$ cat config.mk
export PLATFORM = asap7
export DESIGN_NAME = display_scan_ctrl
export DESIGN_NICKNAME = d
export VERILOG_FILES = /design/src/rtl/display_pkg.sv /design/src/rtl/btn_debounce.sv /design/src/rtl/display_scan_ctrl.sv
export SDC_FILE = /design/constraint.sdc
export NUM_CORES = 1
export LEC_CHECK = 0
export ABC_CLOCK_PERIOD_IN_PS = 725
export BUFFER_PORTS_ARGS = -buffer_cell BUFx2_ASAP7_75t_R
export CORE_UTILIZATION = 45
export CORNER = WC
export CTS_CLUSTER_DIAMETER = 15
export DETAILED_ROUTE_END_ITERATION = 8
export PLACE_DENSITY = 0.71
export SYNTH_ARGS = -nofsm -noshare
export SYNTH_HDL_FRONTEND = slang
export SYNTH_SLANG_ARGS = --single-unit
$ cat constraint.sdc
# times in ps, capacitances in fF
create_clock -name CLK -period 725 [get_ports CLK]
set_clock_uncertainty 15 [all_clocks]
set_input_delay 72.5 -clock CLK [delete_from_list [all_inputs] [get_ports CLK]]
set_output_delay 72.5 -clock CLK [all_outputs]
set_load 1 [all_outputs]
$ cat src/rtl/display_pkg.sv
// Purpose: shared types and constants for the stepped-clock / 7-segment debug display block.
// Latency: n/a (types, constants and a pure combinational helper only).
// Backpressure: n/a.
//
// Contents: debounce FSM state type, active-low hex-to-segment table, blank/off codes.
package display_pkg;

    // Debounce FSM states for the step pushbutton.
    typedef enum logic [2:0] {
        IDLE         = 3'd0,
        WAIT_PRESS   = 3'd1,
        PULSE        = 3'd2,
        HELD         = 3'd3,
        WAIT_RELEASE = 3'd4
    } deb_state_t;

    // Hex digit to cathode pattern, active-low, bit 7 = dp (off), bits 6:0 = {g,f,e,d,c,b,a}.
    // Entry 0 sits in the least significant byte, so HEX_SEG[n] is the code for digit n.
    localparam logic [15:0][7:0] HEX_SEG = {
        8'h8E, 8'h86, 8'hA1, 8'hC6,   // F E D C
        8'h83, 8'h88, 8'h90, 8'h80,   // B A 9 8
        8'hF8, 8'h82, 8'h92, 8'h99,   // 7 6 5 4
        8'hB0, 8'hA4, 8'hF9, 8'hC0    // 3 2 1 0
    };

    localparam logic [7:0] SEG_BLANK = 8'hFF;  // all cathodes off, dp off
    localparam logic [3:0] AN_OFF    = 4'hF;   // all anodes off
    localparam logic [7:0] SEG_DP_ON = 8'h7F;  // AND mask that lights the dp

    function automatic logic [7:0] hex_to_seg(input logic [3:0] nib);
        return HEX_SEG[nib];
    endfunction

endpackage

$ cat src/rtl/btn_debounce.sv
// Purpose: debounce the (already synchronized) step button and emit one active-low cpu_clk pulse per accepted press.
// Latency: pulse starts on the edge that sees the DEBOUNCE_CYCLES-th consecutive high sample; lasts PULSE_LEN cycles.
// Backpressure: none; holding the button stalls the FSM in HELD, no further pulses until a debounced release.
//
// Ports: core_clk / arst_n (async active-low), btn (synchronized, high = pressed),
//        cpu_clk (registered, idles high, resets high asynchronously).
module btn_debounce
    import display_pkg::*;
#(
    parameter int unsigned DEBOUNCE_CYCLES = 1000000,
    parameter int unsigned PULSE_LEN       = 4
) (
    input  logic core_clk,
    input  logic arst_n,
    input  logic btn,
    output logic cpu_clk
);

    localparam int unsigned CW  = $clog2(DEBOUNCE_CYCLES + 1);
    localparam int unsigned PCW = (PULSE_LEN > 1) ? $clog2(PULSE_LEN) : 1;

    localparam logic [CW-1:0]  DEB_LAST   = CW'(DEBOUNCE_CYCLES - 1);
    localparam logic [PCW-1:0] PULSE_LAST = PCW'(PULSE_LEN - 1);

    deb_state_t     state;
    logic [CW-1:0]  deb_cnt;
    logic [PCW-1:0] pulse_cnt;

    // The synchronizer feeding btn comes out of reset holding 0 for two cycles,
    // which would look like a release. warm_up marks when btn reflects the real
    // pin; armed is only set once a genuine low has been seen after that, so a
    // button held through reset cannot be taken as a fresh press.
    logic [1:0] warm_up;
    logic       armed;

    always_ff @(posedge core_clk or negedge arst_n) begin
        if (!arst_n) begin
            state     <= IDLE;
            deb_cnt   <= '0;
            pulse_cnt <= '0;
            cpu_clk   <= 1'b1;
            warm_up   <= '0;
            armed     <= 1'b0;
        end else begin
            warm_up <= {warm_up[0], 1'b1};

            case (state)
                IDLE: begin
                    deb_cnt <= '0;
                    if (!armed) begin
                        if (warm_up[1] && !btn) begin
                            armed <= 1'b1;
                        end
                    end else if (btn) begin
                        // This cycle is the first high sample of the run.
                        state   <= WAIT_PRESS;
                        deb_cnt <= CW'(1);
                    end
                end

                WAIT_PRESS: begin
                    if (!btn) begin
                        state   <= IDLE;
                        deb_cnt <= '0;
                    end else if (deb_cnt >= DEB_LAST) begin
                        state     <= PULSE;
                        cpu_clk   <= 1'b0;
                        pulse_cnt <= '0;
                        deb_cnt   <= '0;
                    end else begin
                        deb_cnt <= deb_cnt + CW'(1);
                    end
                end

                PULSE: begin
                    // Runs to completion even if the button is released mid-pulse.
                    if (pulse_cnt >= PULSE_LAST) begin
                        cpu_clk <= 1'b1;
                        state   <= HELD;
                    end else begin
                        pulse_cnt <= pulse_cnt + PCW'(1);
                    end
                end

                HELD: begin
                    if (!btn) begin
                        state   <= WAIT_RELEASE;
                        deb_cnt <= CW'(1);
                    end
                end

                WAIT_RELEASE: begin
                    if (btn) begin
                        state   <= HELD;
                        deb_cnt <= '0;
                    end else if (deb_cnt >= DEB_LAST) begin
                        state   <= IDLE;
                        deb_cnt <= '0;
                    end else begin
                        deb_cnt <= deb_cnt + CW'(1);
                    end
                end

                default: begin
                    state   <= IDLE;
                    deb_cnt <= '0;
                    cpu_clk <= 1'b1;
                end
            endcase
        end
    end

endmodule

$ cat src/rtl/display_scan_ctrl.sv
// Purpose: single-step CPU clock from a debounced button, plus a 4-digit multiplexed hex display of a selected debug word.
// Latency: an/seg registered, 1 cycle after the digit index changes; displayed word changes only at frame start.
// Backpressure: none; free-running scan, button presses beyond one per hold are ignored.
//
// Ports: CLK, Reset (async active-low), btn_step (raw, high = pressed), sel[1:0] (selects sig1..sig4),
//        sig1..sig4[15:0] debug words, cpu_clk (idles high), an[3:0] (active-low, an[3] = MS nibble),
//        seg[7:0] (active-low, seg[7] = dp).
// Build option: DISPLAY_LEADING_BLANK_EN blanks leading zero digits 3..1 (digit 0 always shown).
module display_scan_ctrl
    import display_pkg::*;
#(
    parameter int unsigned REFRESH_DIV     = 100000,
    parameter int unsigned DEBOUNCE_CYCLES = 1000000,
    parameter int unsigned PULSE_LEN       = 4
) (
    input  logic        CLK,
    input  logic        Reset,
    input  logic        btn_step,
    input  logic [1:0]  sel,
    input  logic [15:0] sig1,
    input  logic [15:0] sig2,
    input  logic [15:0] sig3,
    input  logic [15:0] sig4,
    output logic        cpu_clk,
    output logic [3:0]  an,
    output logic [7:0]  seg
);

    localparam int unsigned SW = (REFRESH_DIV > 1) ? $clog2(REFRESH_DIV) : 1;
    localparam logic [SW-1:0] SCAN_LAST = SW'(REFRESH_DIV - 1);

    // ------------------------------------------------------------------
    // Input synchronizers
    // ------------------------------------------------------------------
    logic       btn_s1, btn_s2;
    logic [1:0] sel_s1, sel_s2;

    always_ff @(posedge CLK or negedge Reset) begin
        if (!Reset) begin
            btn_s1 <= 1'b0;
            btn_s2 <= 1'b0;
            sel_s1 <= 2'b00;
            sel_s2 <= 2'b00;
        end else begin
            btn_s1 <= btn_step;
            btn_s2 <= btn_s1;
            sel_s1 <= sel;
            sel_s2 <= sel_s1;
        end
    end

    // ------------------------------------------------------------------
    // Step button -> cpu_clk
    // ------------------------------------------------------------------
    btn_debounce #(
        .DEBOUNCE_CYCLES (DEBOUNCE_CYCLES),
        .PULSE_LEN       (PULSE_LEN)
    ) u_btn_debounce (
        .core_clk (CLK),
        .arst_n   (Reset),
        .btn      (btn_s2),
        .cpu_clk  (cpu_clk)
    );

    // ------------------------------------------------------------------
    // Scan timing, digit index and frame snapshot
    // ------------------------------------------------------------------
    logic [SW-1:0] scan_cnt;
    logic          scan_wrap;
    logic [1:0]    digit_idx;
    logic [15:0]   frame;
    logic [15:0]   sel_word;

    assign scan_wrap = (scan_cnt == SCAN_LAST);

    always_comb begin
        sel_word = sig1;
        case (sel_s2)
            2'd0:    sel_word = sig1;
            2'd1:    sel_word = sig2;
            2'd2:    sel_word = sig3;
            default: sel_word = sig4;
        endcase
    end

    always_ff @(posedge CLK or negedge Reset) begin
        if (!Reset) begin
            scan_cnt  <= '0;
            digit_idx <= 2'd0;
            frame     <= 16'h0000;
        end else begin
            if (scan_wrap) begin
                scan_cnt  <= '0;
                digit_idx <= digit_idx + 2'd1;
                // Snapshot only at the 3 -> 0 step so every frame shows one
                // coherent word even if sel or the sig bus moves mid-frame.
                if (digit_idx == 2'd3) begin
                    frame <= sel_word;
                end
            end else begin
                scan_cnt <= scan_cnt + SW'(1);
            end
        end
    end

    // ------------------------------------------------------------------
    // Digit decode
    // ------------------------------------------------------------------
    logic [3:0] cur_nib;
    logic [7:0] seg_nxt;
    logic [3:0] an_nxt;

`ifdef DISPLAY_LEADING_BLANK_EN
    // lead_zero[i]: nibble i and every nibble above it are zero.
    logic [3:0] lead_zero;

    always_comb begin
        lead_zero    = 4'b0000;
        lead_zero[3] = (frame[15:12] == 4'h0);
        lead_zero[2] = lead_zero[3] && (frame[11:8] == 4'h0);
        lead_zero[1] = lead_zero[2] && (frame[7:4] == 4'h0);
        lead_zero[0] = 1'b0;  // units digit is never blanked
    end
`endif

    always_comb begin
        cur_nib = frame[{digit_idx, 2'b00} +: 4];
        an_nxt  = ~(4'b0001 << digit_idx);
        seg_nxt = hex_to_seg(cur_nib);
        // dp on digit 2 separates the high byte from the low byte.
        if (digit_idx == 2'd2) begin
            seg_nxt = seg_nxt & SEG_DP_ON;
        end
`ifdef DISPLAY_LEADING_BLANK_EN
        if (lead_zero[digit_idx]) begin
            seg_nxt = SEG_BLANK;
        end
`endif
    end

    always_ff @(posedge CLK or negedge Reset) begin
        if (!Reset) begin
            an  <= AN_OFF;
            seg <= SEG_BLANK;
        end else begin
            an  <= an_nxt;
            seg <= seg_nxt;
        end
    end

endmodule

Word level (Yosys, flattened, before mapping)
Memories as Yosys holds them, arrays and structs flattened.
Index checks and enable logic that the tools add are counted.
{"block": "op_classes", "addsub": 4, "n_mul": 0, "n_div": 0, "order_cmp": 3, "eq_ne": 18, "shifts": 2, "mux": 30, "n_bitwise": 3, "n_reduce_logical": 11}
{"op": "20-bit 2-to-1 mux", "count": 5}
{"op": "20-bit case mux with 5 select lines", "count": 1}
{"op": "16-bit case mux with 3 select lines", "count": 1}
{"op": "3-bit 2-to-1 mux", "count": 8}
{"op": "20-bit by 1-bit adder with 20-bit output, second input constant", "count": 1}
{"op": "20-bit greater-or-equal comparator, second input constant", "count": 1}
{"op": "17-bit by 1-bit adder with 17-bit output, second input constant", "count": 1}
{"op": "17-bit equality test, second input constant", "count": 1}
{"op": "17-bit 2-to-1 mux", "count": 1}
{"op": "8-bit 2-to-1 mux", "count": 2}
{"op": "16-bit by 5-bit indexed part select with 4-bit output", "count": 1}
{"op": "3-bit case mux with 5 select lines", "count": 1}
{"op": "2-bit != test, second input constant", "count": 4}
{"op": "4-bit AND reduction", "count": 2}
{"op": "2-bit equality test, second input constant", "count": 3}
{"op": "3-bit by 2-bit equality test with 1-bit output, second input constant", "count": 2}
{"op": "1-bit 2-to-1 mux", "count": 6}
{"op": "2-bit 2-to-1 mux", "count": 3}
{"op": "2-bit by 1-bit != test with 1-bit output, second input constant", "count": 3}
{"op": "3-bit by 2-bit != test with 1-bit output, second input constant", "count": 2}
{"op": "6-bit AND reduction", "count": 1}
{"op": "4-bit by 5-bit less-than comparator with 1-bit output, second input constant", "count": 1}
{"op": "2-bit by 1-bit adder with 2-bit output, second input constant", "count": 2}
{"op": "4-bit NOT", "count": 1}
{"op": "other kinds (15)", "count": 17}
{"block": "word_totals", "ff_bits": 82, "latchBits": 0, "ram_bits": 0, "mem_bits_ro": 128, "in_bits": 69, "out_inout_bits": 13, "wordCells": 87, "n_memories": 1}
{"memory": "(no name shown)", "words": 16, "width": 8, "rd": 1, "rd_ports_with_merged_regs": 0, "write_ports": 0, "line": "display_pkg.sv:31", "source": "return HEX_SEG[nib];"}

Longest topological paths before layout
Gate-level depths: netlist (run 1).
{"block": "depth", "ltp_word": 4, "ltp_mapped": 10}

Hierarchy
From an unflattened synthesis (run 1), not the netlist that was laid out.
{"block": "unflattened", "hier_cells": 521, "hier_area_um2": 70.348}
{"module": "display_scan_ctrl", "instances": 1, "cells_per_inst": 360, "area_per_inst_um2": 46.787, "seq_area_each_um2": 19.712}
{"module": "btn_debounce", "instances": 1, "cells_per_inst": 161, "area_per_inst_um2": 23.561, "seq_area_each_um2": 10.993}

Least setup slack after synthesis (run 1)
No wires, ideal clock.
{"block": "synth_path", "path_type": "reg2reg", "from": "register scan_cnt[0]", "to": "register scan_cnt[16]", "setup_time_ps": 34.0, "arrival_time_ps": 556.6, "required_ps": 676.0, "setup_slack_ps": 119.4, "stages_incl_launch_ff": 8, "n_path_buf": 1, "path_cell_list": "DFFASRHQNx1 > OR5x1 > BUFx3 > OR5x1 > OR5x1 > OR4x1 > XOR2x2 > AND2x2"}
{"block": "synth_via", "elab_chain_len": 2, "elab_cells_between_ends": 3, "classes_between": "add/sub: 1; eq/ne: 1; mux: 1"}
{"element": "from (decl)", "line": "display_scan_ctrl.sv:68", "source": "logic [SW-1:0] scan_cnt;"}
{"element": "from (signal assigned)", "line": "display_scan_ctrl.sv:101", "source": "scan_cnt <= scan_cnt + SW'(1);"}
{"element": "17-bit by 1-bit adder with 17-bit output or 17-bit equality test (tied branches)", "line": "display_scan_ctrl.sv:101, display_scan_ctrl.sv:74"}
{"element": "17-bit 2-to-1 mux (*)", "line": "display_scan_ctrl.sv:92", "source": "if (scan_wrap) begin"}
Every way passes the cells marked *; elsewhere a longest branch is shown, timed or not.
A chain may end at the register's enable or synchronous reset.

Worst setup path in the final report (run 1)
Ends and elaborated chain as after synthesis.

==> flow_summary.ini, run 1 <==
[timing]
fin_tns_setup_ps = 0
maxClockFrequency_mhz = 1600
final_period_minus_worst_setup_slack_ps = 623
tightest_slew_ps = 253
timing.max_slew.rel_slack_pct = 20.9
timing_hold_violations_final = 0
grt_setup_unrepaired = false
timing_max_transition_violations_final = 0
post-route-period-util_pct = 86.0
final_setup_violating_endpoints = 0

[setup_path]
kind_of_capture_point_of_the_worst_setup_path = register
critical_path_arrival_ps = 677
required_ps = 779
startpoint_type = register
crit_fanout = 6
timing_worst_setup_path_type = reg -> reg

[route]
detail_route.iter0.violations = 103
wl_m4_um = 101
wl_um = 1120
vias_per_cell = 6.25
total_vias_in_the_final_route = 4607
routedWlPerCell_um = 1.52
m3WireLength_um = 524
routedLengthm2_um = 452
drtAntennaViolNets = 0
detail_route.drc_violations = 0
detailedRoute.firstPassIterationCount = 2

[clock_network]
cts_inserted_buffers = 9
tritoncts = done
cts_resized = 0
cts_sinks = 81
clk-insertion-delay-late_ps = 93
clock_tree.buffer_depth = 2
path_clk_slew_ps = 37
ctsRootBufferMaster = BUFx4_ASAP7_75t_R
clock_tree.htree_level_count = 3

[finish]
number_of_diodes = 0
finish.net_count = 713
multiInputGateArea_um2 = 30.8
layout.filler_cells = 783
ff_latch_area_um2 = 30.7
postLayoutCellArea_um2 = 79.8
area_growth_syn_to_layout_pct = 18.6
drive_gt1_share_pct = 30.8

[logic_synthesis]
netlist_instances = 492
synth_area_leaders = DFFASRHQNx1_ASAP7_75t_R 46%, NAND2x1_ASAP7_75t_R 7.8%, OA211x2_ASAP7_75t_R 7.5%
synth_top_area_share_pct = 45.7
yosys_register_bits = 81
yosysWarningCount = 1
synthDominantAreaCellType = DFFASRHQNx1_ASAP7_75t_R
syn-cell-area_um2 = 67.3
synth.yosys.seq_area_share_pct = 45.7
synth.lib_cells_used.distinct = 28
syn_area_per_cell_um2 = 0.137

[grt]
largest_net_degree_at_the_start_of_global_routing = 50
grt.overflow.total = 0
grtUsageTotal_pct = 7.30
grt_first_pass_wirelength_um = 1920
grt_pass1_vias = 4434

[floorplan]
initial_utilization_pct = 46.6
io_pins = 82
fp-row-count = 44
area_of_the_die_um2 = 202
die_w_um = 14.2
design.core.area_um2 = 144
floorplan.die.height_um = 14.2

[min_path]
holdCritPathClass = in -> reg

[placed_design]
io_buf_count = 81
gpl.final_weighted_congestion = 0.535
dpl_cell_area_um2 = 77.4
detailed_place_hpwl_um = 869

[power]
cellLeakagePower_nw = 814
total_power_mw = 0.214
worst_ir_drop_vdd_uv = 1030
p_per_cell_area_nw_per_um2 = 2690

[outcome]
status = finished clean

[job]
cap_viol_max_count = 0
registers in the layout, summed over array words and instances (netlist names):
name,count
btn_s1,1
u_btn_debounce.state,3
u_btn_debounce.deb_cnt,20
scan_cnt,17
u_btn_debounce.pulse_cnt,2
btn_s2,1
sel_s1,2
digit_idx,2
an,3
u_btn_debounce.warm_up,2
u_btn_debounce.cpu_clk,1
seg,8
u_btn_debounce.armed,1
sel_s2,2
frame,16
cells in the final DEF (no fill, tap or decap), types with 9 or more instances in the layout:
cell type | netlist | layout
INVx1_ASAP7_75t_R | 71 | 71
BUFx4_ASAP7_75t_R | 0 | 10
AND2x2_ASAP7_75t_R | 9 | 9
AO21x1_ASAP7_75t_R | 22 | 22
OR2x2_ASAP7_75t_R | 15 | 15
OR4x1_ASAP7_75t_R | 10 | 10
OA211x2_ASAP7_75t_R | 43 | 43
TIEHIx1_ASAP7_75t_R | 1 | 82
BUFx2_ASAP7_75t_R | 32 | 88
NAND2x1_ASAP7_75t_R | 60 | 60
DFFASRHQNx1_ASAP7_75t_R | 81 | 81
AND3x1_ASAP7_75t_R | 25 | 25
OAI21x1_ASAP7_75t_R | 31 | 31
NOR2x1_ASAP7_75t_R | 12 | 12
OR3x1_ASAP7_75t_R | 30 | 30
kinds of logic (layout without fill, tap and decap cells):
family / Yosys count / after routing / share of synthesized area [%]
adder cells (fa/ha/maj): 1 / 1 / 0.195
XOR/XNOR: 14 / 14 / 3.34
AND/OR/NAND/NOR: 175 / 175 / 23.6
other: 1 / 82 / 0.0650
flip-flops: 81 / 81 / 45.7
buffers and inverters: 107 / 183 / 8.52
AO/OA/AOI/OAI: 113 / 113 / 18.6
power breakdown:
part           leakage (nW)  switching, mW  internal (mW)
combinational           590         0.0308         0.0265
clock                  32.9         0.0340         0.0343
sequential              191        0.00825         0.0797
metal layers:
layer | track usage, % | part of all wire (%)
M2 | 17.0 | 40
M7 | 0 | 0
M5 | 2.99 | 3.9
M6 | 0 | 0
M4 | 2.79 | 9.0
M3 | 13.3 | 47
final timing paths:
| kind | from | endpoint | depth (start not counted) | slack [ps] |
|---|---|---|---|---|
| max in group asynchronous | Reset | u_btn_debounce.cpu_clk | 3 | 504 |
| worst max register to register | scan_cnt[0] | scan_cnt[16] | 6 | 102 |
| worst min-delay path | sel[0] | sel_s1[0] | 3 | 12 |
| min in group asynchronous | Reset | scan_cnt[10] | 2 | 21 |
| worst min register to register | u_btn_debounce.warm_up[0] | u_btn_debounce.warm_up[1] | 1 | 47 |
| worst max-delay path | scan_cnt[0] | scan_cnt[16] | 6 | 102 |
what timing repair did:
action | 4_1_cts | 5_1_grt
hold buffers | 7 | 0
setup buffers | 0 | 0
hold endpoints to repair | 16 | 0
per-stage QoR:
step | std cells | setup slack, ps | util [%] | hold WS, ps
after detailed placement | 714 | 103 | 53.6 | 53.3
after global routing | 737 | 88.1 | 55.3 | 3.77
after global placement | 714 | 112 | 53.6 | 52.9
after CTS | 737 | 101 | 55.3 | 7.92
after floorplan | 573 | 119 | - | 14.7
final | 737 | 102 | 55.3 | 12.2
cells in the mapped netlist (all sizes together):
cell / count
AND2: 9
AO32: 1
INV: 73
AND3: 25
OR4: 10
BUF: 34
AND4: 4
OAI21: 31
TIEHI: 1
NAND3: 1
AOI22: 1
OA21: 6
OR5: 8
XOR2: 8
XNOR2: 6
NOR3: 1
DFFASRHQN: 81
NAND2: 60
NOR2: 12
AO21: 22
OR2: 15
OA211: 43
OAI22: 1
AOI21: 8
MAJ: 1
OR3: 30
critical path, stage by stage, from the launching register on:
cell	delay [ps]
DFFASRHQNx1_ASAP7_75t_R	121
OR5x1_ASAP7_75t_R	110
OR5x1_ASAP7_75t_R	100
OR5x1_ASAP7_75t_R	98
OR4x1_ASAP7_75t_R	72
XOR2x2_ASAP7_75t_R	54
AND2x2_ASAP7_75t_R	28
final cells by class:
cell class / instances / area share, %
multi-input cells: 303 / 38.6
well taps: 88 / 3.22
clock buffers: 13 / 2.07
inverters: 73 / 4.04
clock inverters: 3 / 0.311
repair buffers: 94 / 8.79
tie cells: 82 / 4.50
flip-flops and latches: 81 / 38.5
Note: power is estimated with default switching activity, not from simulation.
==> run 2, diff against run 1 <==
BUFFER_PORTS_ARGS = -buffer_cell BUFx4_ASAP7_75t_R   (was -buffer_cell BUFx2_ASAP7_75t_R)
==> run 2 against run 1 <==
Against the previous run:
- sequential power is essentially flat
- register-to-register slack lost 5 ps
- critical path depth is the same
- routed wire length grew 1.1%
- clock power shrank 5.9%
- non-clock buffer count shrank 2
- die area is the same
- sequential cell count is the same
- setup slack lost 4.8 ps
- combinational power grew 4.1%
- largest power group unchanged
==> flow_summary.ini, run 2 (synthesis gave the netlist of run 1 again) <==
[outcome]
status = finished clean

[placed_design]
io_buf_count = 81
gpl.final_weighted_congestion = 0.544
post-place-cells = 713
detailed_place_hpwl_um = 877

[route]
drtAntennaViolNets = 0
vias_per_cell = 6.31
detailedRoute.firstPassIterationCount = 5
wl_um = 1140
detail_route.iter0.violations = 104
detail_route.drc_violations = 0
routedWlPerCell_um = 1.54
total_vias_in_the_final_route = 4638

[power]
p_per_cell_area_nw_per_um2 = 2600
worst_ir_drop_vdd_uv = 1080
cellLeakagePower_nw = 872
netSwitchingFraction_pct = 34.3
p_switching_mw = 0.0730
p_int_mw = 0.139
seq_power_share_pct = 41.5
combPwrFrac_pct = 28.3
power.clock.fraction_pct = 30.2

[timing]
grt_setup_unrepaired = false
timing_hold_violations_final = 0
final_setup_violating_endpoints = 0
tightest_slew_ps = 242
timing_max_transition_violations_final = 0
final_period_minus_worst_setup_slack_ps = 628
timing.max_slew.rel_slack_pct = 24.4
maxClockFrequency_mhz = 1590
post-route-period-util_pct = 86.6
fin_tns_setup_ps = 0

[clock_network]
path_clk_slew_ps = 38
cts_inserted_buffers = 9
clock_tree.htree_level_count = 3
cts_sinks = 81
clk-insertion-delay-late_ps = 94
cts_resized = 0
ctsRootBufferMaster = BUFx4_ASAP7_75t_R
clock_tree.buffer_depth = 2
tritoncts = done

[setup_path]
timing.reg2reg.setup_slack_ps = 97
reg_to_reg_endpoint = scan_cnt[16]
crit_fanout = 6
startpoint_type = register
timing.rr.start = scan_cnt[0]
timing.critical_path.to = scan_cnt[16]
timing.critical_path.from = scan_cnt[0]
required_ps = 776
critical_path_arrival_ps = 679
kind_of_capture_point_of_the_worst_setup_path = register
rr_worst_depth = 6
timing_worst_setup_path_type = reg -> reg

[floorplan]
fp-row-count = 44
design.core.area_um2 = 144
die_w_um = 14.2
floorplan.die.height_um = 14.2
initial_utilization_pct = 46.6
area_of_the_die_um2 = 202
io_pins = 82

[finish]
drive_gt1_share_pct = 30.6
utilization_pct = 56.7
number_of_diodes = 0
number_of_flip_flops_in_the_largest_register = 20
stdcell_count = 735
final_common_cell = BUFx4_ASAP7_75t_R
largest-register = u_btn_debounce.deb_cnt
area_growth_syn_to_layout_pct = 21.6
layout_common_cells = 90 x BUFx4_ASAP7_75t_R, 82 x TIEHIx1_ASAP7_75t_R, 81 x DFFASRHQNx1_ASAP7_75t_R
finish.net_count = 711
reg.largest.list = u_btn_debounce.deb_cnt: 20 flops, scan_cnt: 17 flops, frame: 16 flops

[grt]
grt_first_pass_wirelength_um = 1950
largest_net_degree_at_the_start_of_global_routing = 62
grt_pass1_vias = 4444
grt.overflow.total = 0
grtUsageTotal_pct = 7.46

[min_path]
holdCritPathClass = in -> async

[job]
cap_viol_max_count = 0
## run 2: cell count changes in the layout (fill, tap and decap cells not counted), sizes merged
cell,before,now
BUF,107,104
INV,76,77
## run 2: layer usage
| layer | GRT usage (%) | share of wire [%] | routed length (um) | up-vias |
|---|---|---|---|---|
| M1 | - | - | - | 1859 |
| M2 | 16.6 | 38 | 426 | 2499 |
| M3 | 13.6 | 47 | 536 | 235 |
| M4 | 3.73 | 11 | 123 | 45 |
| M5 | 3.05 | 4.1 | 47 | 0 |
| M6 | 0 | 0 | 0 | 0 |
| M7 | 0 | 0 | 0 | - |
## run 2: layout make-up
type / count / area, um^2
repair buffers: 92 / 9.17
inverters: 73 / 3.22
multi-input cells: 303 / 30.8
flip-flops and latches: 81 / 30.7
well taps: 88 / 2.57
clock inverters: 4 / 0.306
tie cells: 82 / 3.59
fillers: 757 / 62.6
clock buffers: 12 / 1.44
## run 2: worst min-delay path by stage
stage,endpoint,cells after the start,start
final,u_btn_debounce.deb_cnt[1],1,Reset
after global routing,u_btn_debounce.deb_cnt[1],1,Reset
after CTS,u_btn_debounce.deb_cnt[1],1,Reset
after detailed placement,sel_s2[0],1,sel_s1[0]
after global placement,u_btn_debounce.warm_up[1],1,u_btn_debounce.warm_up[0]
after floorplan,an[0],0,Reset
## run 2: stage by stage
step	total power [mW]	worst slack (ps)	instance area, um^2	hold WS, ps
6_report	0.213	96.9	81.8	4.01
3_5_place_dp	0.150	102	79.6	53.7
2_1_floorplan	0.139	119	70.8	14.7
3_3_place_gp	0.150	111	79.6	52.3
5_1_grt	0.223	82.3	81.8	8.59
4_1_cts	0.214	97.5	81.8	8.22
## run 2: what timing repair did
item	CTS	global route
setup buffers	0	0
hold buffers	6	0
hold endpoints to repair	3	0
## run 2: worst max-delay path: stages (launching register included)
cell and delay (ps):
DFFASRHQNx1_ASAP7_75t_R 122, OR5x1_ASAP7_75t_R 111, OR5x1_ASAP7_75t_R 100, OR5x1_ASAP7_75t_R 98, OR4x1_ASAP7_75t_R 71, XOR2x2_ASAP7_75t_R 53
AND2x2_ASAP7_75t_R 28
## run 2: power groups by stage
stage                     sequential [mW]  clock (mW)  combinational, mW
after floorplan                    0.0856           0             0.0532
after detailed placement           0.0905           0             0.0598
after global routing               0.0889      0.0694             0.0642
final                              0.0883      0.0643             0.0603
after CTS                          0.0883      0.0658             0.0603
after global placement             0.0903           0             0.0593
==> run 3, diff against run 2 <==
ABC_CLOCK_PERIOD_IN_PS = 652   (was 725)
clock period = 652 ps   (was 725 ps; I/O delays follow)
==> run 3 against run 2 <==
Against the previous run:
- the flow now finishes with violations (hold timing)
- sequential power is 5.7% higher
- clock power is 14% higher
- utilization is 0.42 points higher
- sequential cell count stayed put
- largest power group unchanged
==> flow_summary.ini, run 3 (synthesis gave the netlist of run 1 again) <==
[setup_path]
worstPathCellList = OR5x1, OR5x1, OR5x1, OR4x1, XOR2x2, AND2x2
critical_path_arrival_ps = 646
critPathSlowestCell = DFFASRHQNx1_ASAP7_75t_R
startpoint_type = register
timing_worst_setup_path_type = reg -> reg
kind_of_capture_point_of_the_worst_setup_path = register
timing.rr.start = scan_cnt[0]
rr_worst_depth = 6
critical-path-max-stage-delay_ps = 120
required_ps = 702
crit_fanout = 5
reg_to_reg_endpoint = scan_cnt[16]
cpMostUsedCell = OR5x1_ASAP7_75t_R
timing.reg2reg.setup_slack_ps = 56

[grt]
grt_first_pass_wirelength_um = 1970
grt.overflow.total = 0
grtUsageTotal_pct = 7.54
grt_pass1_vias = 4499
largest_net_degree_at_the_start_of_global_routing = 62

[placed_design]
post-place-cells = 721
io_buf_count = 81
gpl.final_weighted_congestion = 0.532
dpl_cell_area_um2 = 80.2
dp_worst_setup_slack_ps = 60.8
detailed_place_hpwl_um = 887

[route]
vias_per_cell = 6.29
routedWlPerCell_um = 1.54
detail_route.drc_violations = 0
total_vias_in_the_final_route = 4672
wl_m4_um = 117
detailedRoute.firstPassIterationCount = 3
drtAntennaViolNets = 0
routedLengthm2_um = 434
wl_um = 1150
m3WireLength_um = 537
detail_route.iter0.violations = 75

[clock_network]
cts_inserted_buffers = 9
cts_sinks = 81
clock_tree.buffer_depth = 2
cts_resized = 0
tritoncts = done
clk-insertion-delay-late_ps = 93
ctsRootBufferMaster = BUFx4_ASAP7_75t_R
clock_tree.htree_level_count = 3
path_clk_slew_ps = 33

[timing]
timing_hold_violations_final = 4
final_setup_violating_endpoints = 0
final_worst_setup_slack_ps = 55.9
maxClockFrequency_mhz = 1680
timing.max_slew.rel_slack_pct = 12.4
grt_setup_unrepaired = false
fin_tns_setup_ps = 0
timing_max_transition_violations_final = 0
final_period_minus_worst_setup_slack_ps = 596
hold_ws_ps = -1.66
post-route-period-util_pct = 91.4
tightest_slew_ps = 280

[power]
p_int_mw = 0.161
netSwitchingFraction_pct = 33.2
total_power_mw = 0.242
p_per_cell_area_nw_per_um2 = 2930
power.clock.fraction_pct = 30.4
cellLeakagePower_nw = 882
p_switching_mw = 0.0802
combPwrFrac_pct = 31.0
worst_ir_drop_vdd_uv = 1080
seq_power_share_pct = 38.6

[finish]
stdcell_count = 743
layout.filler_cells = 753
reg.largest.list = u_btn_debounce.deb_cnt: 20 flops, scan_cnt: 17 flops, frame: 16 flops
final_common_cell = BUFx4_ASAP7_75t_R
layout_common_cells = 90 x BUFx4_ASAP7_75t_R, 82 x TIEHIx1_ASAP7_75t_R, 81 x DFFASRHQNx1_ASAP7_75t_R
largest-register = u_btn_debounce.deb_cnt
utilization_pct = 57.1
finish.net_count = 719
number_of_diodes = 0
drive_gt1_share_pct = 31.5
postLayoutCellArea_um2 = 82.4
area_growth_syn_to_layout_pct = 22.5
number_of_flip_flops_in_the_largest_register = 20

[floorplan]
die_w_um = 14.2
area_of_the_die_um2 = 202
floorplan.die.height_um = 14.2
io_pins = 82
fp-row-count = 44
initial_utilization_pct = 46.6
design.core.area_um2 = 144

[outcome]
status = finished, violations left
violations = hold timing

[job]
cap_viol_max_count = 0

[min_path]
holdCritPathClass = in -> async
run 3: changes by cell type in the layout (fill, tap and decap cells not counted), sizes merged:
cell / change
BUF: +11
INV: -3
run 3: layout make-up:
type	instances	area, um^2	share of cell area, %
sequential	81	30.7	37.3
timing repair buffer	100	9.74	11.8
clock inverter	1	0.0729	0.0885
inverter	73	3.22	3.91
clock buffer	15	1.72	2.09
tap	88	2.57	3.11
multi-input combinational	303	30.8	37.4
tie	82	3.59	4.35
run 3: repair_timing:
item	4_1_cts	5_1_grt
hold buffers	6	0
hold endpoints to repair	3	0
setup buffers	0	0
run 3: worst max-delay path, delay by kind of cell (launching register included):
kind	cells	cell delay [ps]
xor+xnor	1	54
simple gates	5	379
flops	1	120
run 3: per-layer routing:
metal	GRT usage, %	vias to the layer above
M7	0	-
M1	-	1875
M3	13.9	207
M2	16.5	2540
M4	3.29	48
M5	3.72	2
M6	0	0
run 3: power groups by stage:
stage,combinational [mW],clock (mW),sequential (mW)
final,0.0750,0.0735,0.0933
after global routing,0.0798,0.0793,0.0936
after detailed placement,0.0745,0,0.0958
after floorplan,0.0591,0,0.0952
after CTS,0.0750,0.0753,0.0933
after global placement,0.0736,0,0.0957
run 3: how the worst max path moves through the flow:
stage	start	to	slack (ps)	cells after the start
floorplan	scan_cnt[0]	scan_cnt[16]	46	7
global placement	scan_cnt[0]	scan_cnt[16]	69	6
detailed placement	scan_cnt[0]	scan_cnt[16]	61	6
CTS	scan_cnt[0]	scan_cnt[16]	57	6
global route	scan_cnt[0]	scan_cnt[16]	45	6
finish	scan_cnt[0]	scan_cnt[16]	56	6
